`src/rtl/control_cronometro_if.sv`:
```
// control_cronometro_if
//   Groups the stopwatch controller's user-side and display-side signals.
//   master: drives the two debounced buttons and reads the display/status signals.
//   slave : the controller; samples the buttons and drives the display/status signals.
//   btn_start_stop, btn_lap_reset : debounced button levels, asynchronous to clk
//   minutos_bin/segundos_bin/centesimas_bin : displayed M:SS:tt in binary
//   estado : FSM state, desborde : sticky overflow, tick_cent : hundredth pulse
interface control_cronometro_if;
    logic       btn_start_stop;
    logic       btn_lap_reset;
    logic [3:0] minutos_bin;
    logic [5:0] segundos_bin;
    logic [6:0] centesimas_bin;
    logic [1:0] estado;
    logic       desborde;
    logic       tick_cent;

    modport master (
        output btn_start_stop, btn_lap_reset,
        input  minutos_bin, segundos_bin, centesimas_bin, estado, desborde, tick_cent
    );

    modport slave (
        input  btn_start_stop, btn_lap_reset,
        output minutos_bin, segundos_bin, centesimas_bin, estado, desborde, tick_cent
    );
endinterface

```
`src/rtl/control_cronometro.sv`:
```
// control_cronometro
//   Stopwatch sequencing controller. Turns two button levels into RUN/PAUSE/LAP/CLEAR
//   actions, divides clk into 1/100 s ticks, keeps the M:SS:tt counters and drives the
//   display with either live time or a frozen lap snapshot.
//   clk : system clock          rst : asynchronous reset, active-high
//   bus : control_cronometro_if.slave (buttons in, display and status out)
//
//   state      | meaning
//   CERO       | cleared, waiting for start
//   CORRIENDO  | counting, live time shown
//   PAUSA      | counters frozen (also entered on overflow)
//   VUELTA     | counting, lap snapshot shown
module control_cronometro #(
    parameter int DIV_CENT = 250000,
    parameter int MAX_MIN  = 9
) (
    input  logic clk,
    input  logic rst,
    control_cronometro_if.slave bus
);
    localparam int PW = (DIV_CENT > 1) ? $clog2(DIV_CENT) : 1;

    typedef enum logic [1:0] {
        CERO      = 2'b00,
        CORRIENDO = 2'b01,
        PAUSA     = 2'b10,
        VUELTA    = 2'b11
    } state_t;

    state_t state, state_nx;

    // [0] and [1] form the synchroniser, [2] is the edge register.
    logic [2:0] ss_sync, lr_sync;
    logic pss, plr;

    logic [PW-1:0] presc;
    logic [3:0] min_q, lap_min;
    logic [5:0] seg_q, lap_seg;
    logic [6:0] cent_q, lap_cent;
    logic desborde_q;

    logic counting, tick, at_max, ovf;
    logic cap_lap, clr_all;

    always_ff @(posedge clk or posedge rst) begin
        if (rst) begin
            ss_sync <= '0;
            lr_sync <= '0;
        end else begin
            ss_sync <= {ss_sync[1:0], bus.btn_start_stop};
            lr_sync <= {lr_sync[1:0], bus.btn_lap_reset};
        end
    end

    // A simultaneous start_stop press wins; the lap_reset press is dropped.
    assign pss = ss_sync[1] & ~ss_sync[2];
    assign plr = lr_sync[1] & ~lr_sync[2] & ~pss;

    assign counting = (state == CORRIENDO) || (state == VUELTA);
    assign tick     = counting && (presc == PW'(DIV_CENT - 1));
    assign at_max   = (min_q == 4'(MAX_MIN)) && (seg_q == 6'd59) && (cent_q == 7'd99);
    assign ovf      = tick && at_max;

    always_ff @(posedge clk or posedge rst) begin
        if (rst) state <= CERO;
        else     state <= state_nx;
    end

    always_comb begin
        state_nx = state;
        cap_lap  = 1'b0;
        clr_all  = 1'b0;
        case (state)
            CERO: begin
                if (pss) state_nx = CORRIENDO;
            end
            CORRIENDO: begin
                if (ovf || pss) begin
                    state_nx = PAUSA;
                end else if (plr) begin
                    state_nx = VUELTA;
                    cap_lap  = 1'b1;
                end
            end
            VUELTA: begin
                if (ovf || pss) state_nx = PAUSA;
                else if (plr)   state_nx = CORRIENDO;
            end
            PAUSA: begin
                if (pss && !desborde_q) begin
                    state_nx = CORRIENDO;
                end else if (plr) begin
                    state_nx = CERO;
                    clr_all  = 1'b1;
                end
            end
            default: state_nx = CERO;
        endcase
    end

    always_ff @(posedge clk or posedge rst) begin
        if (rst) begin
            presc      <= '0;
            min_q      <= '0;
            seg_q      <= '0;
            cent_q     <= '0;
            lap_min    <= '0;
            lap_seg    <= '0;
            lap_cent   <= '0;
            desborde_q <= 1'b0;
        end else if (clr_all) begin
            presc      <= '0;
            min_q      <= '0;
            seg_q      <= '0;
            cent_q     <= '0;
            lap_min    <= '0;
            lap_seg    <= '0;
            lap_cent   <= '0;
            desborde_q <= 1'b0;
        end else begin
            // Prescaler only moves while counting, so PAUSA keeps the fraction.
            if (counting) presc <= tick ? '0 : presc + PW'(1);

            // At MAX_MIN:59:99 the tick leaves the counters saturated.
            if (tick && !at_max) begin
                if (cent_q == 7'd99) begin
                    cent_q <= '0;
                    if (seg_q == 6'd59) begin
                        seg_q <= '0;
                        min_q <= min_q + 4'd1;
                    end else begin
                        seg_q <= seg_q + 6'd1;
                    end
                end else begin
                    cent_q <= cent_q + 7'd1;
                end
            end

            if (ovf) desborde_q <= 1'b1;

            if (cap_lap) begin
                lap_min  <= min_q;
                lap_seg  <= seg_q;
                lap_cent <= cent_q;
            end
        end
    end

    assign bus.minutos_bin    = (state == VUELTA) ? lap_min  : min_q;
    assign bus.segundos_bin   = (state == VUELTA) ? lap_seg  : seg_q;
    assign bus.centesimas_bin = (state == VUELTA) ? lap_cent : cent_q;
    assign bus.estado         = state;
    assign bus.desborde       = desborde_q;
    assign bus.tick_cent      = tick;
endmodule

```
`src/flat_wrapper.sv`:
```
// flat-port wrapper written by rule: the top's interface ports become plain ports
module control_cronometro_flat 
#(
    parameter int DIV_CENT = 250000,
    parameter int MAX_MIN  = 9
)
  (clk, rst, bus_btn_start_stop, bus_btn_lap_reset, bus_minutos_bin, bus_segundos_bin, bus_centesimas_bin, bus_estado, bus_desborde, bus_tick_cent);
  control_cronometro_if bus_i ();
  input  logic clk;
  input  logic rst;
  input wire logic [$bits(bus_i.btn_start_stop)-1:0] bus_btn_start_stop;
  input wire logic [$bits(bus_i.btn_lap_reset)-1:0] bus_btn_lap_reset;
  output wire logic [$bits(bus_i.minutos_bin)-1:0] bus_minutos_bin;
  output wire logic [$bits(bus_i.segundos_bin)-1:0] bus_segundos_bin;
  output wire logic [$bits(bus_i.centesimas_bin)-1:0] bus_centesimas_bin;
  output wire logic [$bits(bus_i.estado)-1:0] bus_estado;
  output wire logic [$bits(bus_i.desborde)-1:0] bus_desborde;
  output wire logic [$bits(bus_i.tick_cent)-1:0] bus_tick_cent;
  assign bus_i.btn_start_stop = bus_btn_start_stop;
  assign bus_i.btn_lap_reset = bus_btn_lap_reset;
  assign bus_minutos_bin = bus_i.minutos_bin;
  assign bus_segundos_bin = bus_i.segundos_bin;
  assign bus_centesimas_bin = bus_i.centesimas_bin;
  assign bus_estado = bus_i.estado;
  assign bus_desborde = bus_i.desborde;
  assign bus_tick_cent = bus_i.tick_cent;
  control_cronometro #(.DIV_CENT(DIV_CENT), .MAX_MIN(MAX_MIN)) u_core (.clk(clk), .rst(rst), .bus(bus_i));
endmodule
```
`config.mk`:
```
export PLATFORM = ihp-sg13g2
export DESIGN_NAME = control_cronometro_flat
export DESIGN_NICKNAME = d
export VERILOG_FILES = /design/src/rtl/control_cronometro_if.sv /design/src/rtl/control_cronometro.sv /design/src/flat_wrapper.sv
export SDC_FILE = /design/constraint.sdc
export NUM_CORES = 1
export LEC_CHECK = 0
export BUFFER_PORTS_ARGS = -buffer_cell sg13g2_buf_4
export CAP_MARGIN = 20
export CORE_MARGIN = 17
export CORE_UTILIZATION = 41
export CTS_CLUSTER_SIZE = 4
export DETAILED_ROUTE_END_ITERATION = 10
export PLACE_DENSITY = 0.58
export SYNTH_ARGS = -nofsm -noshare
export SYNTH_HDL_FRONTEND = slang
export SYNTH_SLANG_ARGS = --single-unit
```
`constraint.sdc`:
```
create_clock -name clk -period 5 [get_ports clk]
set_input_delay 1.25 -clock clk [delete_from_list [all_inputs] [get_ports clk]]
set_output_delay 1.25 -clock clk [all_outputs]
set_load 0.005 [all_outputs]
```
; Word-level counts from Yosys, hierarchy flattened
; Index checks and enable logic that the tools add are counted.
[totals]
in_bits = 4
regBits = 61
[op_classes]
muxes = 38
n_eq_ne = 11
n_reduce_logical = 20
addsub = 4
n_bitwise = 6
[ops]
columns = op, count
row1 = 2-to-1 mux 18 bit, 3
row2 = 2-to-1 mux 6 bit, 7
row3 = 2-to-1 mux 7 bit, 6
row4 = 2-to-1 mux 4 bit, 7
row5 = "adder 18 x 1 -> 18 bit, second input constant", 1
row6 = "equality test 18 bit, second input constant", 1
row7 = 2-to-1 mux 2 bit, 7
row8 = nonzero test 2 bit, 6
row9 = case mux 2 bit (4 select lines), 1
row10 = "adder 7 x 1 -> 7 bit, second input constant", 1
row11 = "equality test 7 bit, second input constant", 1
row12 = 2-to-1 mux 1 bit, 7
row13 = "adder 6 x 1 -> 6 bit, second input constant", 1
row14 = "equality test 6 bit, second input constant", 1
row15 = logical AND 1 bit, 6
row16 = "inequality test 3 x 2 -> 1 bit, second input constant", 2
row17 = "adder 4 x 1 -> 4 bit, second input constant", 1
row18 = "equality test 2 bit, second input constant", 2
row19 = "equality test 4 bit, second input constant", 1
row20 = AND reduction 4 bit, 1
row21 = AND 1 bit, 3
row22 = "inequality test 3 x 1 -> 1 bit, second input constant", 1
row23 = NOT 1 bit, 3
row24 = AND reduction 3 bit, 1
row25 = other kinds (6), 8

; Depth between registers and ports, before layout
; Gate-level depths: netlist of run 1.
[logic_depth]
ltp_word = 9
ltp_mapped = 9

; Worst setup path before layout of run 1
; No wires, ideal clock.
[synth_timing]
path_type = register to output
start = register u_core.presc[1]
end = output bus_tick_cent
t_arrival_ps = 918
slack_ps = 2832
path_buffers = 2
path_stages_with_launch = 7
path_cell_list = dfrbpq_1 > and4_1 > nand2_2 > or3_1 > buf_1 > inv_1 > buf_2
[synth_via]
elab_chain_len = 2
[synth_rtl]
columns = item, line_no
row1 = from (decl), control_cronometro.sv:36  ; logic [PW-1:0] presc;
row2 = from (signal assigned), control_cronometro.sv:122  ; if (counting) presc <= tick ? '0 : presc + PW'(1);
row3 = equality test 18 bit, control_cronometro.sv:60  ; assign tick = counting && (presc == PW'(DIV_CENT - 1));
row4 = logical AND 1 bit, control_cronometro.sv:60
row5 = to (decl), flat_wrapper.sv:18  ; output wire logic [$bits(bus_i.tick_cent)-1:0] bus_tick_cent;
; Every way passes these cells.

; Final worst setup path of run 1
[layout_timing]
start = register u_core.state[0] (netlist: u_core.bus.estado[0])
end = output bus_minutos_bin[3]
[layout_via]
elab_chain_len = 2
[layout_rtl]
columns = item, line_no
row1 = from (decl), control_cronometro.sv:30  ; state_t state, state_nx;
row2 = from (signal assigned), control_cronometro.sv:66  ; else state <= state_nx;
row3 = equality test 2 bit, control_cronometro.sv:149  ; assign bus.minutos_bin = (state == VUELTA) ? lap_min : min_q;
row4 = 2-to-1 mux 4 bit, control_cronometro.sv:149
row5 = to (decl), flat_wrapper.sv:13  ; output wire logic [$bits(bus_i.minutos_bin)-1:0] bus_minutos_bin;
; Every way passes these cells.

==> impl_metrics.yaml, run 1 <==
run_status:
  outcome: "complete, but fails checks"
  violations: "fanout limit"
clock_network:
  cts_sinks: 61
  worst_skew_pair.late_latency_ns: 0.34
  post-cts-setup-buffer-count: 0
  ctsHoldBuffers: 0
  htree_levels: 4
  cts_resized: 0
  root_buffer: "buf_4"
  path_clk_slew_ns: 0.03
  clockBufferDepth: 2
  cts_made_buffers: 17
  cts_tree: "done"
critical_path:
  slowest_delay_ns: 0.25
  worstPathArrival_ns: 1.30
  crit_type: "flip-flop to output port"
  r2r_cells: 6
  r2r-end: "u_core.lap_min[2]"
  cp-end-kind: "output port"
  worstReg2RegStart: "u_core.cent_q[5]"
  cp_cell_sequence: "nand2_1 > buf_1 > mux2_1 > buf_4"
  crit_fanout: 8
  path_buf_inv: 2
  cpMaxStageDelayCell: "dfrbpq_1"
  cp_data_required_time_ns: 3.75
  critPathTopFamily: "buffers and inverters"
  start_kind: "flip-flop"
  reg2reg_slack_ns: 3.19
detailed_routing:
  ant_nets: 0
  drc_errors: 0
  avgViaCountPerCell: 6.39
  wl_um: 9850
  route.vias.total: 2480
  firstDrtPassIters: 4
  detail_route.iter0.violations: 157
  wl_per_cell_um: 25.4
logic_synthesis:
  synthCells: 333
  ys_ff_latch: 61
  syn_area_um2: 6010
  synth_top_area_cell: "dfrbpq_1"
  yosys.cell_types.count: 31
  yosys_warnings: 1
  synth.net_count: 337
  yosysTopAreaCellShare: 0.497
  synth_area_leaders: "dfrbpq_1 50%, mux2_1 12%, or4_1 3.6%"
  seq_area_frac_synth: 0.497
  synth_area_per_cell_um2: 18.1
final_layout:
  antennaDiodeCount: 0
  fin_nets: 391
  layout_common_cells: "61 x dfrbpq_1, 40 x mux2_1, 30 x buf_1"
  final_common_cell: "dfrbpq_1"
  area_growth_pct: 12.5
  fin_util: 0.479
  drive_gt1_frac: 0.116
timing:
  slew_headroom: 0.830
  skew_ns: 0.00789
  fanout_violations: 1
  fmax_ghz: 0.392
  report.final.slew_viol_count: 0
  hold_viol_final: 0
  finalSetupViolations: 0
  worst_slack_ns: 2.45
  fin_tns_setup_ns: 0
  rsz0062_at_grt: "false"
  tightest_slew_ns: 0.426
  finalCriticalPeriod_ns: 2.55
  finalCritPeriodShare: 0.510
global_route:
  overflow: 0
  grt_max_degree: 17
  grt_antenna_before_repair: 0
  track_usage: 0.0600
  grt_pass1_vias: 2628
  grt_pass1_wl_um: 16400
floorplanning:
  n_tap_cell: 0
  die_area_um2: 24100
  pin_count: 25
  rows: 31
  fp.dieW_um: 155
  start_util: 0.426
  fp.dieH_um: 155
  core_area_um2: 14100
placement:
  hpwl_um: 7440
  dpl_worst_slack_ns: 2.71
  io_buffers: 24
  place_congestion: 0.466
power_and_ir_drop:
  power_density_nw_per_um2: 172
  worst_ir_drop_vdd_v: 0.00489
  power_leakage_nw: 498
worst_hold_path:
  hp-class: "flip-flop to flip-flop"
  min_to: "u_core.ss_sync[1]"
  whs_path_depth: 0
  min_from: "u_core.ss_sync[0]"
flow_run:
  max_cap_viol_count: 0
## registers in the layout, indices dropped and copies added (netlist names)
signal,count
u_core.cent_q,7
u_core.ss_sync,3
u_core.bus.desborde,1
u_core.lap_min,4
u_core.lap_seg,6
u_core.presc,18
u_core.seg_q,6
u_core.bus.estado,2
u_core.min_q,4
u_core.lap_cent,7
u_core.lr_sync,3
## cell families (layout without fill, tap and decap cells)
kind of cell    count (synthesis)  in the layout  synth area share
xor+xnor                       11             11            0.0266
simple gates                  148            148             0.243
mux                            40             40             0.121
compound gates                 40             40            0.0628
flops                          61             61             0.497
buf+inv                        33             88            0.0501
## metrics by stage
stage / hold slack [ns] / instance area [µm²] / power, mW / std cells
floorplan: 0.184 / 6010 / 0.771 / 333
CTS: 0.193 / 6760 / 1.17 / 388
detailed placement: 0.184 / 6350 / 0.789 / 368
global route: 0.199 / 6760 / 1.20 / 388
finish: 0.193 / 6760 / 1.16 / 388
global placement: 0.188 / 6350 / 0.788 / 368
## layout make-up
class                   instances  area, µm²
repair buffers                 54        566
flip-flops and latches         61       2990
inverters                      14       76.2
fillers                       816       7360
clock inverters                 3       16.3
clock buffers                  17        392
multi-input cells             239       2720
## cell usage after synthesis
cell type and instances:
a21oi_1 17, a221oi_1 2, a22oi_1 2, and2_1 21
and3_1 2, and4_1 1, buf_1 13, buf_16 1
buf_2 1, buf_4 2, buf_8 2, dfrbpq_1 61
inv_1 14, mux2_1 40, nand2_1 18, nand2_2 1
nand2b_1 9, nand3_1 18, nand3b_1 4, nand4_1 15
nor2_1 26, nor2b_1 4, nor3_1 3, nor4_1 1
nor4_2 3, o21ai_1 19, or2_1 2, or3_1 5
or4_1 15, xnor2_1 4, xor2_1 7
## metal layers
metal / vias up / global-route usage / wire length (µm)
Metal2: 1117 / 0.148 / 5210
Metal3: 31 / 0.0973 / 4510
Metal1: 1330 / - / -
Metal5: - / 0 / 5
Metal4: 2 / 0 / 120
## worst max path at each step
stage,start,slack [ns],to,cells past startpoint
after floorplan,rst,2.47,u_core.bus.desborde,1
after global placement,rst,2.74,u_core.lap_min[0],5
after detailed placement,rst,2.71,u_core.cent_q[3],5
after CTS,u_core.bus.estado[0],2.40,bus_minutos_bin[2],4
after global routing,u_core.bus.estado[0],2.32,bus_minutos_bin[2],4
final,u_core.bus.estado[0],2.45,bus_minutos_bin[3],4
## where the power goes
part           switching, mW  internal (mW)
logic                 0.0369         0.0339
clock network          0.135          0.242
registers             0.0193          0.692
total                  0.191          0.968
No activity file was read; power rests on OpenSTA's default activity.
==> inputs of run 2 (changes only) <==
- ABC_AREA: not set -> 1
- PLACE_DENSITY: 0.58 -> 0.61
- clock period: 5 -> 2.3 ns (I/O delays scaled with it)
==> run 2 against run 1 <==
  * The run still ends with fanout limit unresolved
  * Worst hold slack is essentially flat
  * First-iteration DRC count shrank 22%
  * Sequential share of layout area grew 2.2 points
  * Clock power grew 120%
  * Register-to-register slack lost 2.6 ns
  * Sequential power grew 130%
  * Core utilization grew 1.0 points
  * Critical path depth is the same
  * Synthesized area shrank 7.1%
  * Non-clock buffer count shrank 8
  * Via count grew 3.2%
  * Critical endpoint is now bus_segundos_bin[0]
  * Largest cell class unchanged
  * Highest routed layer is now Metal4
==> impl_metrics.yaml, run 2 <==
critical_path:
  cpMaxStageDelayCell: "nand2_1"
  reg2reg_slack_ns: 0.55
  cp-end-kind: "output port"
  slowest_delay_ns: 0.26
  worstPathArrival_ns: 1.29
  worstReg2RegStart: "u_core.bus.estado[0]"
  r2r-end: "u_core.lap_cent[3]"
  cp_data_required_time_ns: 1.73
  startpoint: "u_core.bus.estado[1]"
  crit_fanout: 8
  cp_cell_sequence: "nand2_1 > buf_1 > o21ai_1 > buf_4"
  crit_type: "flip-flop to output port"
  r2r_cells: 10
  start_kind: "flip-flop"
  crit_end: "bus_segundos_bin[0]"
clock_network:
  clockBufferDepth: 2
  htree_levels: 4
  ctsHoldBuffers: 0
  worst_skew_pair.late_latency_ns: 0.33
  path_clk_slew_ns: 0.03
  root_buffer: "buf_4"
  cts_tree: "done"
  cts_resized: 0
  cts_made_buffers: 17
  cts_sinks: 61
  post-cts-setup-buffer-count: 0
final_layout:
  layout_common_cells: "81 x nand2_1, 61 x dfrbpq_1, 55 x inv_1"
  final_common_cell: "nand2_1"
  antennaDiodeCount: 0
  area_growth_pct: 15.4
  drive_gt1_frac: 0.113
  largest_register_ff_count: 18
  fin_util: 0.489
  fin_nets: 446
  reg_top3: "u_core.presc x18, u_core.cent_q x7, u_core.lap_cent x7"
  top_register: "u_core.presc"
worst_hold_path:
  hp-class: "flip-flop to flip-flop"
logic_synthesis:
  yosys.cell_types.count: 24
  synth.net_count: 389
  yosys_warnings: 1
  synth_area_leaders: "dfrbpq_1 54%, nand2_1 11%, o21ai_1 8.8%"
  syn_area_um2: 5580
  synth_ff_type: "dfrbpq_1"
  yosysTopAreaCellShare: 0.535
  synth_area_per_cell_um2: 14.5
  synth_common_cells: "81 x nand2_1, 61 x dfrbpq_1, 54 x o21ai_1, 52 x inv_1, 38 x nor2_1"
  seq_area_frac_synth: 0.535
  synth_most_common_cell: "nand2_1"
  synthCells: 385
  synth_top_area_cell: "dfrbpq_1"
  ys_ff_latch: 61
global_route:
  grt_antenna_before_repair: 0
  overflow: 0
  track_usage: 0.0624
  grt_pass1_wl_um: 15800
  grt.busiest_layer: "Metal2"
  use_metal2: 0.151
  grt_use_metal3: 0.104
  global_route.usage.metal4: 0
  grt_max_degree: 17
  grt_pass1_vias: 2671
detailed_routing:
  drc_errors: 0
  wl_um: 9330
  firstDrtPassIters: 4
  wl_per_cell_um: 21.1
  detail_route.iter0.violations: 123
  route.vias.total: 2560
  avgViaCountPerCell: 5.78
  ant_nets: 0
power_and_ir_drop:
  clkPwrFrac: 0.294
  worst_ir_drop_vdd_v: 0.00302
  power_density_nw_per_um2: 432
  p_comb_frac: 0.131
  switchingPower_mw: 0.570
  seqPwrFrac: 0.576
  switching_share: 0.205
  p_int_mw: 2.21
  power_leakage_nw: 452
timing:
  rsz0062_at_grt: "false"
  finalCritPeriodShare: 0.810
  fanout_violations: 1
  report.final.slew_viol_count: 0
  tightest_slew_ns: 0.282
  fmax_ghz: 0.537
  fin_tns_setup_ns: 0
  finalSetupViolations: 0
  finalCriticalPeriod_ns: 1.86
  slew_headroom: 0.888
  skew_ns: 0.00395
  hold_viol_final: 0
placement:
  io_buffers: 24
  hpwl_um: 6960
  place_congestion: 0.455
floorplanning:
  fp.dieH_um: 151
  rows: 30
  pin_count: 25
  n_tap_cell: 0
  die_area_um2: 22700
  core_area_um2: 13200
  start_util: 0.424
  fp.dieW_um: 151
run_status:
  outcome: "complete, but fails checks"
  violations: "fanout limit"
flow_run:
  max_cap_viol_count: 0
run 2: cell types whose count changed after synthesis, moves of 6 or more:
cell	delta
nand3_1	+8
inv_1	+38
nor2_1	+12
nor3_1	+10
xor2_1	-6
nand2_1	+63
and2_1	-20
nand4_1	-9
o21ai_1	+35
or4_1	-15
buf_1	-6
mux2_1	-40
run 2: worst min path at each step:
| stage | start | end | cells after the start | slack [ns] |
|---|---|---|---|---|
| after CTS | u_core.ss_sync[0] | u_core.ss_sync[1] | 0 | 0.19 |
| final | u_core.ss_sync[0] | u_core.ss_sync[1] | 0 | 0.19 |
| after detailed placement | u_core.lr_sync[0] | u_core.lr_sync[1] | 0 | 0.18 |
| after floorplan | u_core.lr_sync[0] | u_core.lr_sync[1] | 0 | 0.18 |
| after global routing | u_core.lr_sync[0] | u_core.lr_sync[1] | 0 | 0.20 |
| after global placement | u_core.lr_sync[0] | u_core.lr_sync[1] | 0 | 0.18 |
run 2: cell families (layout without fill, tap and decap cells):
| logic type | Yosys count | count (layout) | share of synthesized area |
|---|---|---|---|
| simple gates | 183 | 183 | 0.266 |
| compound gates | 76 | 76 | 0.125 |
| buf+inv | 61 | 119 | 0.0634 |
| xor+xnor | 4 | 4 | 0.0104 |
| flops | 61 | 61 | 0.535 |
run 2: layout make-up:
cell class / instances / area (µm²)
Clock buffer: 17 / 392
Clock inverter: 3 / 16.3
Fill cell: 784 / 6730
Inverter: 53 / 294
Multi-Input combinational cell: 263 / 2240
Sequential cell: 61 / 2990
Timing Repair Buffer: 46 / 510
run 2: power by group through the flow:
| stage | clock, mW | combinational, mW | sequential (mW) |
|---|---|---|---|
| final | 0.818 | 0.364 | 1.60 |
| after global routing | 0.892 | 0.419 | 1.61 |
| after CTS | 0.842 | 0.370 | 1.60 |
| after detailed placement | 0 | 0.363 | 1.62 |
| after global placement | 0 | 0.365 | 1.61 |
| after floorplan | 0 | 0.245 | 1.60 |
run 2: through the flow:
stage	instances	setup WS (ns)	total power [mW]	hold slack (ns)	instance area (µm²)
after floorplan	385	0.447	1.85	0.184	5580
after global placement	423	0.663	1.98	0.185	6030
after detailed placement	423	0.540	1.98	0.185	6030
after CTS	443	0.402	2.81	0.194	6440
after global routing	443	0.246	2.92	0.196	6440
final	443	0.436	2.78	0.193	6440
run 2: critical path: cells and delay by family (launching register included):
kind                   cells  cell delay (ns)
AOI/OAI and AO/OA          1             0.13
buffers and inverters      2             0.32
DFF                        1             0.25
and+or+nand+nor            1             0.26
run 2: per-layer routing:
metal   part of all wire  wire [µm]
Metal2              0.54       5010
Metal3              0.45       4190
Metal4             0.015        139
Metal5                 0          0
==> inputs of run 3 (changes only) <==
- PLACE_DENSITY: 0.61 -> 0.59
- clock period: 2.3 -> 1.73 ns (I/O delays scaled with it)
==> run 3 against run 2 <==
  * The run still ends with fanout limit unresolved
  * Worst hold slack lost 0.0084 ns
  * Via count grew 4.4%
  * Final cell count grew 3.6%
  * Global-route usage grew 0.18 points
  * Clock-buffer cell count is the same
  * Final area grew 2.8%
  * Sequential share of layout area shrank 1.3 points
  * Setup slack lost 0.28 ns
  * Critical path depth grew 2
  * Core utilization grew 1.4 points
  * First-iteration DRC count grew 37%
  * Flip-flop and latch count is the same
  * Critical path type unchanged
  * Highest routed layer unchanged
==> impl_metrics.yaml, run 3 (same netlist as run 2, synthesis figures left out) <==
critical_path:
  worstReg2RegStart: "u_core.seg_q[4]"
  cp-end-kind: "output port"
  crit_type: "flip-flop to output port"
  worst_path_most_repeated_cell: "buf_1"
  crit_fanout: 7
  path_buf_inv: 3
  worstPathArrival_ns: 1.14
  cp_data_required_time_ns: 1.30
  reg2reg_slack_ns: 0.23
  cp_cell_sequence: "nand2_2 > buf_1 > buf_1 > nor2_1 > a21oi_1 > buf_4"
  critPathTopFamily: "buffers and inverters"
  slowest_delay_ns: 0.23
  start_kind: "flip-flop"
  r2r_cells: 9
  r2r-end: "u_core.lap_seg[0]"
  cpMaxStageDelayCell: "dfrbpq_1"
power_and_ir_drop:
  seqPwrFrac: 0.568
  power_leakage_nw: 438
  power_density_nw_per_um2: 568
  p_int_mw: 2.98
  switchingPower_mw: 0.775
  switching_share: 0.206
  clkPwrFrac: 0.293
  p_comb_frac: 0.139
  worst_ir_drop_vdd_v: 0.0100
global_route:
  overflow: 0
  grt_max_degree: 17
  grt_pass1_wl_um: 16100
  grt_antenna_before_repair: 0
  track_usage: 0.0642
  grt_pass1_vias: 2742
detailed_routing:
  drc_errors: 0
  wl_per_cell_um: 21.1
  firstDrtPassIters: 4
  detail_route.iter0.violations: 169
  ant_nets: 0
  route.vias.total: 2673
  wl_um: 9700
  avgViaCountPerCell: 5.82
final_layout:
  drive_gt1_frac: 0.137
  fin_nets: 462
  largest_register_ff_count: 18
  fin_util: 0.503
  final_common_cell: "nand2_1"
  nFillCells: 800
  layout_common_cells: "79 x nand2_1, 61 x dfrbpq_1, 55 x inv_1"
  top_register: "u_core.presc"
  area_growth_pct: 18.7
  reg_top3: "u_core.presc x18, u_core.cent_q x7, u_core.lap_cent x7"
  fin_area_um2: 6620
  antennaDiodeCount: 0
timing:
  fanout_violations: 1
  finalCriticalPeriod_ns: 1.57
  fin_tns_setup_ns: 0
  finalCritPeriodShare: 0.910
  rsz0062_at_grt: "false"
  whs_ns: 0.184
  slew_headroom: 0.878
  hold_viol_final: 0
  finalSetupViolations: 0
  fmax_ghz: 0.635
  report.final.slew_viol_count: 0
  skew_ns: 0.00530
  tightest_slew_ns: 0.307
clock_network:
  cts_tree: "done"
  cts_sinks: 61
  htree_levels: 4
  root_buffer: "buf_4"
  cts_made_buffers: 17
  clockBufferDepth: 2
  path_clk_slew_ns: 0.03
  worst_skew_pair.late_latency_ns: 0.33
worst_hold_path:
  min_to: "u_core.lr_sync[0]"
  whs_path_depth: 1
  hp-class: "primary input to flip-flop"
  min_from: "bus_btn_lap_reset"
floorplanning:
  pin_count: 25
  fp.dieH_um: 151
  n_tap_cell: 0
  core_area_um2: 13200
  start_util: 0.424
  rows: 30
  fp.dieW_um: 151
  die_area_um2: 22700
placement:
  io_buffers: 24
  place_area_um2: 6170
  hpwl_um: 7330
  place_congestion: 0.460
flow_run:
  max_cap_viol_count: 0
run_status:
  outcome: "complete, but fails checks"
  violations: "fanout limit"
run 3: changes by cell type in the layout (fill, tap and decap cells not counted), sizes merged:
| cell | previous run | this run |
|---|---|---|
| buf | 63 | 79 |
run 3: worst max-delay path by stage:
stage               slack (ns)                 start                    end  cells after the start
finish                    0.16  u_core.bus.estado[0]     bus_minutos_bin[3]                      6
global route              0.04  u_core.bus.estado[1]     bus_minutos_bin[3]                      6
CTS                       0.09  u_core.bus.estado[1]  bus_centesimas_bin[0]                      4
detailed placement        0.15       u_core.seg_q[4]       u_core.cent_q[6]                      9
global placement          0.17       u_core.seg_q[0]       u_core.cent_q[6]                      9
floorplan                 0.02                   rst    u_core.bus.desborde                      1
run 3: layout make-up:
type | count | area, µm² | area share
Multi-Input combinational cell | 263 | 2250 | 0.339
Timing Repair Buffer | 62 | 686 | 0.104
Clock inverter | 3 | 16.3 | 0.00247
Sequential cell | 61 | 2990 | 0.451
Inverter | 53 | 294 | 0.0444
Clock buffer | 17 | 392 | 0.0592
run 3: routing by layer:
metal | up-vias | wire length, µm | track usage
Metal5 | - | 0 | 0
Metal4 | 0 | 193 | 0
Metal3 | 34 | 4200 | 0.102
Metal2 | 1192 | 5300 | 0.162
Metal1 | 1447 | - | -
run 3: worst reg2reg max path: stages (launching register included):
cell      delay, ns
dfrbpq_1       0.22
nand3_1        0.13
nor3_1         0.19
inv_1          0.09
nor2_1         0.07
nand2_1        0.11
nand2_1        0.15
nand2_2        0.14
buf_2          0.16
o21ai_1        0.11
run 3: power by group through the flow:
stage | clock [mW] | sequential, mW | combinational (mW)
finish | 1.10 | 2.13 | 0.524
global route | 1.19 | 2.15 | 0.597
CTS | 1.13 | 2.14 | 0.513
detailed placement | 0 | 2.15 | 0.511
global placement | 0 | 2.15 | 0.512
floorplan | 0 | 2.13 | 0.326
run 3: per-stage QoR:
| stage | worst slack (ns) | power [mW] | instances |
|---|---|---|---|
| 6_report | 0.156 | 3.76 | 459 |
| 5_1_grt | 0.0383 | 3.94 | 459 |
| 4_1_cts | 0.0938 | 3.78 | 454 |
| 3_5_place_dp | 0.150 | 2.66 | 434 |
| 3_3_place_gp | 0.171 | 2.66 | 433 |
| 2_1_floorplan | 0.0192 | 2.46 | 385 |
run 3: timing repair:
item                       CTS  global route
pin swaps                    0             2
resized for setup            1             1
hold buffers                 0             0
setup endpoints to repair    1             9
setup buffers                0             5
